[src/rtl/servo_scan_if.sv]
// Bundle of the scan controller's control and measurement signals.
// The master side is the scan controller itself (it owns meas_req and the
// reported angle); the slave side is the environment that supplies the
// enable and the ranging unit's completion strobe.
interface servo_scan_if #(
    parameter int POS_LEN = 8
);
    logic               en;
    logic               meas_done;
    logic [POS_LEN-1:0] pos;
    logic               dir;
    logic               meas_req;
    logic [POS_LEN-1:0] angle;
    logic               angle_valid;
    logic               timeout;
    logic               sweep_done;

    modport master (
        input  en,
        input  meas_done,
        output pos,
        output dir,
        output meas_req,
        output angle,
        output angle_valid,
        output timeout,
        output sweep_done
    );

    modport slave (
        output en,
        output meas_done,
        input  pos,
        input  dir,
        input  meas_req,
        input  angle,
        input  angle_valid,
        input  timeout,
        input  sweep_done
    );
endinterface

[src/rtl/servo_scan.sv]
// Servo sweep controller: steps the commanded angle back and forth between
// POS_MIN and POS_MAX, lets the servo settle at each angle, then runs one
// request/done handshake with the ranging unit and reports the angle that
// belongs to the completed measurement. Every output comes from a flop.
module servo_scan #(
    parameter int POS_LEN     = 8,
    parameter int POS_MIN     = 0,
    parameter int POS_MAX     = 180,
    parameter int STEP        = 1,
    parameter int CNT_LEN     = 24,
    parameter int SETTLE_CYC  = 5000000,
    parameter int TIMEOUT_CYC = 2500000
) (
    input  logic          clk,
    input  logic          rst,
    servo_scan_if.master  bus
);

    typedef enum logic [1:0] {
        S_IDLE,
        S_SETTLE,
        S_MEAS,
        S_STEP
    } state_t;

    // Position arithmetic uses one extra bit so pos+STEP and pos-STEP can
    // be compared against the end points without wrapping.
    typedef logic [POS_LEN:0] wide_t;

    localparam wide_t               STEP_W      = wide_t'(STEP);
    localparam wide_t               POS_MAX_W   = wide_t'(POS_MAX);
    localparam wide_t               LOW_LIMIT_W = wide_t'(POS_MIN + STEP);
    localparam logic [POS_LEN-1:0]  POS_RESET   = POS_LEN'(POS_MIN);
    localparam logic [CNT_LEN-1:0]  SETTLE_LAST = CNT_LEN'(SETTLE_CYC - 1);
    localparam logic [CNT_LEN-1:0]  MEAS_LAST   = CNT_LEN'(TIMEOUT_CYC - 1);
    localparam logic [CNT_LEN-1:0]  CNT_ONE     = CNT_LEN'(1);

    state_t             state_q, state_d;
    logic [POS_LEN-1:0] pos_q, pos_d;
    logic               dir_q, dir_d;
    logic [POS_LEN-1:0] angle_q, angle_d;
    logic [CNT_LEN-1:0] cnt_q, cnt_d;
    logic               meas_req_q, meas_req_d;
    logic               angle_valid_q, angle_valid_d;
    logic               timeout_q, timeout_d;
    logic               sweep_done_q, sweep_done_d;

    wide_t pos_wide;
    wide_t pos_up;
    wide_t pos_dn;

    assign pos_wide = {1'b0, pos_q};
    assign pos_up   = pos_wide + STEP_W;
    assign pos_dn   = pos_wide - STEP_W;

    // Register bank; reset parks the sweep at POS_MIN heading upward and
    // withdraws any outstanding measurement request immediately.
    always_ff @(posedge clk or posedge rst) begin
        if (rst) begin
            state_q       <= S_IDLE;
            pos_q         <= POS_RESET;
            dir_q         <= 1'b0;
            angle_q       <= '0;
            cnt_q         <= '0;
            meas_req_q    <= 1'b0;
            angle_valid_q <= 1'b0;
            timeout_q     <= 1'b0;
            sweep_done_q  <= 1'b0;
        end else begin
            state_q       <= state_d;
            pos_q         <= pos_d;
            dir_q         <= dir_d;
            angle_q       <= angle_d;
            cnt_q         <= cnt_d;
            meas_req_q    <= meas_req_d;
            angle_valid_q <= angle_valid_d;
            timeout_q     <= timeout_d;
            sweep_done_q  <= sweep_done_d;
        end
    end

    // Next-state and next-output logic for the settle/measure/step cycle.
    always_comb begin
        state_d       = state_q;
        pos_d         = pos_q;
        dir_d         = dir_q;
        angle_d       = angle_q;
        cnt_d         = cnt_q;
        meas_req_d    = 1'b0;
        angle_valid_d = 1'b0;
        timeout_d     = 1'b0;
        sweep_done_d  = 1'b0;

        case (state_q)
            S_IDLE: begin
                if (bus.en) begin
                    state_d = S_SETTLE;
                    cnt_d   = '0;
                end
            end

            S_SETTLE: begin
                if (!bus.en) begin
                    state_d = S_IDLE;
                    cnt_d   = '0;
                end else if (cnt_q == SETTLE_LAST) begin
                    state_d    = S_MEAS;
                    cnt_d      = '0;
                    meas_req_d = 1'b1;
                end else begin
                    cnt_d = cnt_q + CNT_ONE;
                end
            end

            S_MEAS: begin
                // Enable is deliberately ignored so a handshake always
                // completes or times out; done wins over a coincident timeout.
                if (bus.meas_done) begin
                    state_d       = S_STEP;
                    cnt_d         = '0;
                    angle_d       = pos_q;
                    angle_valid_d = 1'b1;
                end else if (cnt_q == MEAS_LAST) begin
                    state_d   = S_STEP;
                    cnt_d     = '0;
                    timeout_d = 1'b1;
                end else begin
                    cnt_d      = cnt_q + CNT_ONE;
                    meas_req_d = 1'b1;
                end
            end

            S_STEP: begin
                // Reversal moves one step back from the end point so each
                // end point is measured once per pass, not twice.
                if (!dir_q) begin
                    if (pos_up <= POS_MAX_W) begin
                        pos_d = pos_up[POS_LEN-1:0];
                    end else begin
                        dir_d        = 1'b1;
                        pos_d        = pos_dn[POS_LEN-1:0];
                        sweep_done_d = 1'b1;
                    end
                end else begin
                    if (pos_wide >= LOW_LIMIT_W) begin
                        pos_d = pos_dn[POS_LEN-1:0];
                    end else begin
                        dir_d        = 1'b0;
                        pos_d        = pos_up[POS_LEN-1:0];
                        sweep_done_d = 1'b1;
                    end
                end
                cnt_d   = '0;
                state_d = bus.en ? S_SETTLE : S_IDLE;
            end

            default: begin
                state_d = S_IDLE;
                cnt_d   = '0;
            end
        endcase
    end

    assign bus.pos         = pos_q;
    assign bus.dir         = dir_q;
    assign bus.meas_req    = meas_req_q;
    assign bus.angle       = angle_q;
    assign bus.angle_valid = angle_valid_q;
    assign bus.timeout     = timeout_q;
    assign bus.sweep_done  = sweep_done_q;

endmodule

[src/flat_wrapper.sv]
// flat-port wrapper written by rule: the top's interface ports become plain ports
module servo_scan_flat 
#(
    parameter int POS_LEN     = 8,
    parameter int POS_MIN     = 0,
    parameter int POS_MAX     = 180,
    parameter int STEP        = 1,
    parameter int CNT_LEN     = 24,
    parameter int SETTLE_CYC  = 5000000,
    parameter int TIMEOUT_CYC = 2500000
)
  (clk, rst, bus_en, bus_meas_done, bus_pos, bus_dir, bus_meas_req, bus_angle, bus_angle_valid, bus_timeout, bus_sweep_done);
  servo_scan_if #(.POS_LEN(POS_LEN)) bus_i ();
  input  logic clk;
  input  logic rst;
  input wire logic [$bits(bus_i.en)-1:0] bus_en;
  input wire logic [$bits(bus_i.meas_done)-1:0] bus_meas_done;
  output wire logic [$bits(bus_i.pos)-1:0] bus_pos;
  output wire logic [$bits(bus_i.dir)-1:0] bus_dir;
  output wire logic [$bits(bus_i.meas_req)-1:0] bus_meas_req;
  output wire logic [$bits(bus_i.angle)-1:0] bus_angle;
  output wire logic [$bits(bus_i.angle_valid)-1:0] bus_angle_valid;
  output wire logic [$bits(bus_i.timeout)-1:0] bus_timeout;
  output wire logic [$bits(bus_i.sweep_done)-1:0] bus_sweep_done;
  assign bus_i.en = bus_en;
  assign bus_i.meas_done = bus_meas_done;
  assign bus_pos = bus_i.pos;
  assign bus_dir = bus_i.dir;
  assign bus_meas_req = bus_i.meas_req;
  assign bus_angle = bus_i.angle;
  assign bus_angle_valid = bus_i.angle_valid;
  assign bus_timeout = bus_i.timeout;
  assign bus_sweep_done = bus_i.sweep_done;
  servo_scan #(.POS_LEN(POS_LEN), .POS_MIN(POS_MIN), .POS_MAX(POS_MAX), .STEP(STEP), .CNT_LEN(CNT_LEN), .SETTLE_CYC(SETTLE_CYC), .TIMEOUT_CYC(TIMEOUT_CYC)) u_core (.clk(clk), .rst(rst), .bus(bus_i));
endmodule
[config.mk]
export PLATFORM = ihp-sg13g2
export DESIGN_NAME = servo_scan_flat
export DESIGN_NICKNAME = d
export VERILOG_FILES = /design/src/rtl/servo_scan_if.sv /design/src/rtl/servo_scan.sv /design/src/flat_wrapper.sv
export SDC_FILE = /design/constraint.sdc
export NUM_CORES = 1
export LEC_CHECK = 0
export BUFFER_PORTS_ARGS = -buffer_cell sg13g2_buf_4
export CORE_MARGIN = 25
export CORE_UTILIZATION = 40
export DETAILED_ROUTE_END_ITERATION = 7
export GPL_TIMING_DRIVEN = 0
export SETUP_SLACK_MARGIN = 0.05
export SLEW_MARGIN = 10
export SYNTH_ARGS = -nofsm -noshare
export SYNTH_HDL_FRONTEND = slang
export SYNTH_SLANG_ARGS = --single-unit
[constraint.sdc]
create_clock -name clk -period 1.1 [get_ports clk]
set_input_delay 0.055 -clock clk [delete_from_list [all_inputs] [get_ports clk]]
set_output_delay 0.055 -clock clk [all_outputs]
set_load 0.05 [all_outputs]
== Yosys cells after proc, flatten, opt, wreduce, memory -nomap -nowiden ==
Index checks and enable logic that the tools add are counted.

* Logic and storage cells: 57
* Input port bits: 4
* Output and inout port bits: 21
* Bits in registers: 47

* Magnitude comparators: 2
* Muxes and demuxes: 32
* Eq/ne operators: 8
* Reduce and logical (&&, ||, !) cells: 3
* Add/sub/neg operators: 3

{| class="wikitable"
|+ Operators by type and width
! cell !! number
|-
| 24-bit two-way mux || 5
|-
| 24-bit case mux with 4 select lines || 1
|-
| 24-bit by 1-bit adder with 24-bit output (second input constant) || 1
|-
| 24-bit by 22-bit == test with 1-bit output (second input constant) || 1
|-
| 24-bit by 23-bit == test with 1-bit output (second input constant) || 1
|-
| 8-bit two-way mux || 3
|-
| 1-bit two-way mux || 16
|-
| 2-bit two-way mux || 5
|-
| 8-bit by 1-bit adder with 9-bit output (second input constant) || 1
|-
| 9-bit by 8-bit less-or-equal comparator with 1-bit output (second input constant) || 1
|-
| 8-bit by 1-bit greater-or-equal comparator with 1-bit output (second input constant) || 1
|-
| 2-bit case mux with 4 select lines || 1
|-
| 8-bit by 1-bit subtractor with 8-bit output (second input constant) || 1
|-
| 3-bit by 2-bit inequality test with 1-bit output (second input constant) || 2
|-
| 2-bit == test (second input constant) || 2
|-
| 3-bit AND reduction || 1
|-
| 2-bit by 1-bit == test with 1-bit output (second input constant) || 1
|-
| 2-bit zero test || 1
|-
| 2-bit inequality test (second input constant) || 1
|-
| 1-bit case mux with 2 select lines || 1
|-
| 2-bit AND reduction || 1
|}

== Longest topological paths before layout ==
* Depth in word-level cells: 5
* Mapped depth: 7
* Depth with buffers taken out: 5

== Worst setup path after synthesis ==
No wires, ideal clock.

* Path type: register to register
* Start: reg u_core.pos_q[1], in the netlist u_core.bus.pos[1]
* End: reg u_core.pos_q[4], in the netlist u_core.bus.pos[4]
* Cell stages (with the launch flop): 7
* Clock period less this slack: 1,284 ps
* Setup time: 138 ps
* Path slack: -184 ps
* Arrival time: 1,146 ps
* Path buffers: 1
* Data required time: 962 ps
* Cell sequence: dfrbpq_1 > buf_1 > or4_1 > nor4_1 > nor3_2 > a21oi_1 > a221oi_1

* Cells in the longest elaborated chain, start to end: 4
* Elaborated cells on any way between the ends: 7
* Those cells by class: add/sub (2); order compare (2); mux (3)

{| class="wikitable"
|+ Ends and longest elaborated chain
! what !! line !! RTL
|-
| from (decl) || servo_scan.sv:39 || <nowiki>logic [POS_LEN-1:0] pos_q, pos_d;</nowiki>
|-
| from (signal assigned) || servo_scan.sv:71 || <nowiki>pos_q <= pos_d;</nowiki>
|-
| 8-bit by 1-bit adder with 9-bit output || servo_scan.sv:53 || <nowiki>assign pos_up = pos_wide + STEP_W;</nowiki>
|-
| 9-bit by 8-bit less-or-equal comparator with 1-bit output || servo_scan.sv:137 || <nowiki>if (pos_up <= POS_MAX_W) begin</nowiki>
|-
| 8-bit two-way mux || servo_scan.sv:137 ||
|-
| 8-bit two-way mux * || servo_scan.sv:136 || <nowiki>if (!dir_q) begin</nowiki>
|}

Every way passes the cells marked *; elsewhere a longest branch is shown, timed or not.
A chain may end at the register's enable or synchronous reset.

== Worst setup path in the final report ==
* Start: reg u_core.cnt_q[4]
* End: reg u_core.state_q[0]

* Cells in the longest elaborated chain, start to end: 3
* Elaborated cells on any way between the ends: 5
* Those cells by class: eq/ne (4); reduce/logical (1)

{| class="wikitable"
|+ Ends and longest elaborated chain
! what !! line !! RTL
|-
| from (decl) || servo_scan.sv:42 || <nowiki>logic [CNT_LEN-1:0] cnt_q, cnt_d;</nowiki>
|-
| from (signal assigned) || servo_scan.sv:74 || <nowiki>cnt_q <= cnt_d;</nowiki>
|-
| 24-bit by 22-bit == test with 1-bit output / 24-bit by 23-bit == test with 1-bit output (equally long branches) || servo_scan.sv:123, servo_scan.sv:106 ||
|-
| 3-bit by 2-bit inequality test with 1-bit output (no line) || -- ||
|-
| 3-bit AND reduction (no line) * || -- ||
|-
| to (signal assigned) || servo_scan.sv:70 || <nowiki>state_q <= state_d;</nowiki>
|-
| to (decl) || servo_scan.sv:38 || <nowiki>state_t state_q, state_d;</nowiki>
|}

Marked as above.

==> results by group <==
Power and ir drop
  • Pleak: around 320 nW
  • Power per cell area: roughly 540 nW/um^2
  • Pwr Total: 3.47 mW
  • Max IR drop VDD: ~4.3 mV

Placement
  • Dpl cell area: just over 5000 sq um
  • RD Place Congestion: roughly 0.48
  • DP Wirelength: about 6.3 mm
  • Port Buffers: 24

Detailed routing
  • Pre-Repair DR Iteration Count: 4
  • DRC Markers: 0
  • Total number of vias: roughly 2500
  • Detailed Route WL: approximately 10 mm
  • Antenna-violating nets left: 0
  • Routed vias/inst: 6.07
  • WL per Instance: 25.2 um
  • DR iter-0 viols: 237

Global route
  • First-pass GRT wire length: between 15 and 20 mm
  • Global route hottest layer: Metal2
  • Metal4 Resource Use GR: 0%
  • Largest net degree at the start of global routing: 9
  • Total grt overflow: 0
  • Metal2 Track Usage GR: 14.7%
  • GRT Overall Usage: 5.78%
  • Metal3 Usage GRT: ~9%
  • Number of global-route vias before repair: between 2000 and 2500
  • Initial antenna violation count: 0

Clock tree
  • # H-tree levels: 3
  • TritonCTS clock tree: built
  • Num Clock Sinks: 47
  • Hold_buf cts: 0
  • Maximum clock insertion buffer count: 2
  • Clk Tree Root Cell: buf_4
  • Worst-Skew Late Latency: roughly 0.23 ns
  • Clk slew on worst S/H paths: approximately 0.05 ns
  • CTS Buf Count: 9

Logic synthesis
  • Yosys top cell area share: 50.9%
  • Largest cells by area after synthesis: dfrbpq_1 51%, nor2_1 5.5%, xor2_1 4.2%, nand4_1 4.1%, nand2_1 3.5%
  • Seq cells post-synth: 47
  • Mapped Area: 4530 sq um
  • Syn. warnings: 1
  • Cells after Synth: around 280
  • Post-synth top flop: dfrbpq_1
  • Post-synth cell types: 27
  • Area leader, netlist: dfrbpq_1
  • Seq/Total Area, Yosys: 50.9%
  • Post-Synthesis Net Count: between 200 and 300
  • Syn Area/Cell: 16.5 sq um

Worst setup path
  • Crit Path Max Fanout: 4
  • Worst path max stage delay: 0.20 ns
  • RR Endpoint: u_core.state_q[0]$_DFFE_PP0P_
  • Crit Reg-Reg Startpoint: u_core.cnt_q[4]$_DFFE_PP0P_
  • Worst r2r path cells: 9
  • CP required: roughly 1.2 ns
  • Reg2reg setup slack: -0.16 ns
  • Slowest CP cell: dfrbpq_2
  • Crit Path Class: reg2reg
  • Setup crit start kind: register
  • Crit path capture type: register
  • Crit-path cells: nand4_1 -> buf_2 -> nor2_2 -> buf_1 -> nand4_1 -> buf_4 -> buf_1 -> o21ai_1 -> a221oi_1
  • Crit path DAT: between 1 and 1.5 ns

Hold path
  • WHS Endpoint: u_core.state_q[0]$_DFFE_PP0P_
  • HP Start: bus_en
  • Min-Delay Path Depth: 3
  • Worst Hold Class: in2reg

STA
  • Actual slew at the worst max-slew pin: roughly 0.26 ns
  • Slew margin rel.: between 80 and 90%
  • RSZ-0062 raised after global routing: yes
  • Hold Fails Final Rpt: 0
  • Achievable clock frequency: between 700 and 800 MHz
  • Final WS setup: -0.156 ns
  • Crit share post-route: 114%
  • Max-fanout violation count: 0
  • Post-route minimum period: 1.26 ns
  • Slew Viols, Final: 0
  • Clock skew: approximately 0.0041 ns
  • Finish-stage setup viols: 25
  • Setup TNS Final: -2.50 ns

Cells and area
  • Finished Core Util: between 50% and 60%
  • Nets: roughly 420
  • Diodes inserted: 0
  • Post-layout instance area: approximately 6400 sq um
  • Share of layout cells above drive strength 1: approximately a third
  • Area growth syn-to-layout: 41.3%

Floorplanning
  • Die Area: roughly 24000 sq um
  • Tapcell count: 0
  • Core box area: between 10000 and 15000 sq um
  • I/O pins: 25
  • Die width: about 160 um
  • Die height: ~160 um
  • Rows: 27
  • Starting density of the core: between 40% and 50%

Status
  • Failing checks: negative setup slack
  • Status: finished, violations left

Flow run
  • MaxCap Viol Count: 0
==> placed cells by master (no fill, tap or decap), types with 4 or more instances in the layout <==
cell      count
nand3_1      15
or3_1         4
mux2_1        6
nor3_1        5
a21oi_2       4
nor2_1       25
and3_1        4
a221oi_1      4
buf_1        74
nor2_2        9
nand4_1      17
buf_2        19
and2_1        7
nand2_2      10
buf_8        13
o21ai_1      15
buf_4        37
dfrbpq_2     25
xnor2_1       7
inv_1        13
nand2b_1      5
dfrbpq_1     22
nor4_2        7
or2_1         9
a21oi_1       9
nand2_1      12
nor3_2        9
a22oi_1       4
xor2_1       13
==> area by class of cell <==
type / count / area (sq um)
Buffer: 4 / 63.5
Clock buffer: 13 / 160
Timing Repair Buffer: 128 / 1420
Fill cell: 573 / 4380
Multi-Input combinational cell: 209 / 2330
Sequential cell: 47 / 2350
Inverter: 13 / 72.6
Clock inverter: 1 / 5.44
==> metrics by stage <==
| stage | setup slack [ns] | hold slack (ns) | cells |
|---|---|---|---|
| 6_report | -0.156 | 0.0366 | 415 |
| 5_1_grt | -0.226 | 0.0235 | 415 |
| 4_1_cts | -0.0949 | 0.00942 | 379 |
| 3_5_place_dp | -0.501 | 0.257 | 315 |
| 3_3_place_gp | -0.493 | 0.264 | 299 |
| 2_1_floorplan | -0.0986 | 0.170 | 275 |
==> layer usage <==
| metal | wire length [um] | up-vias |
|---|---|---|
| Metal4 | 318 | 6 |
| Metal1 | - | 1281 |
| Metal5 | 23 | - |
| Metal2 | 5580 | 1159 |
| Metal3 | 4520 | 75 |
==> worst max-delay path by stage <==
stage                                 from                       endpoint
3_3_place_gp   u_core.cnt_q[1]$_DFFE_PP0P_   u_core.cnt_q[21]$_DFFE_PP0P_
6_report       u_core.cnt_q[4]$_DFFE_PP0P_  u_core.state_q[0]$_DFFE_PP0P_
5_1_grt        u_core.cnt_q[4]$_DFFE_PP0P_   u_core.cnt_q[21]$_DFFE_PP0P_
3_5_place_dp   u_core.cnt_q[1]$_DFFE_PP0P_   u_core.cnt_q[21]$_DFFE_PP0P_
4_1_cts        u_core.cnt_q[3]$_DFFE_PP0P_   u_core.cnt_q[12]$_DFFE_PP0P_
2_1_floorplan  u_core.cnt_q[6]$_DFFE_PP0P_   u_core.cnt_q[22]$_DFFE_PP0P_
==> worst max-delay path, delay by kind of cell, from the launching register on <==
kind                   cells  cell delay, ns
AO/OA/AOI/OAI              2            0.17
AND/OR/NAND/NOR            3            0.34
flip-flops                 1            0.20
buffers and inverters      4            0.43
==> flip-flops by register name, indices dropped and copies added (netlist names) <==
register,flops
u_core.bus.sweep_done,1
u_core.bus.pos,8
u_core.cnt_q,24
u_core.bus.angle_valid,1
u_core.bus.meas_req,1
u_core.bus.angle,8
u_core.bus.timeout,1
u_core.state_q,2
u_core.bus.dir,1
==> logic make-up (layout without fill, tap and decap cells) <==
group	after synthesis	in the layout	synth area share, %
AO/OA/AOI/OAI	38	38	8.41
flip-flops	47	47	50.9
AND/OR/NAND/NOR	145	145	29.4
XOR/XNOR	20	20	6.41
buffers and inverters	19	159	2.53
multiplexers	6	6	2.40
==> synth_stat cells, types with 5 or more instances <==
library cell,number
dfrbpq_1,47
nor2_1,34
nand2_1,22
nand4_1,17
nand3_1,15
o21ai_1,15
a21oi_1,13
inv_1,13
nor3_1,13
xor2_1,13
and2_1,9
or2_1,9
xnor2_1,7
buf_1,6
mux2_1,6
nand2b_1,6
and3_1,5
nor4_1,5
==> repair_timing <==
item	CTS	global route
setup buffers	53	40
resized for setup	53	46
pin swaps	36	36
setup endpoints to repair	42	38
==> power breakdown <==
group,switching (mW),internal (mW),total (mW)
clock network,0.395,0.345,0.740
registers,0.0262,2.38,2.41
logic,0.194,0.130,0.324
total,0.615,2.86,3.47
Note: power is estimated with default switching activity, not from simulation.
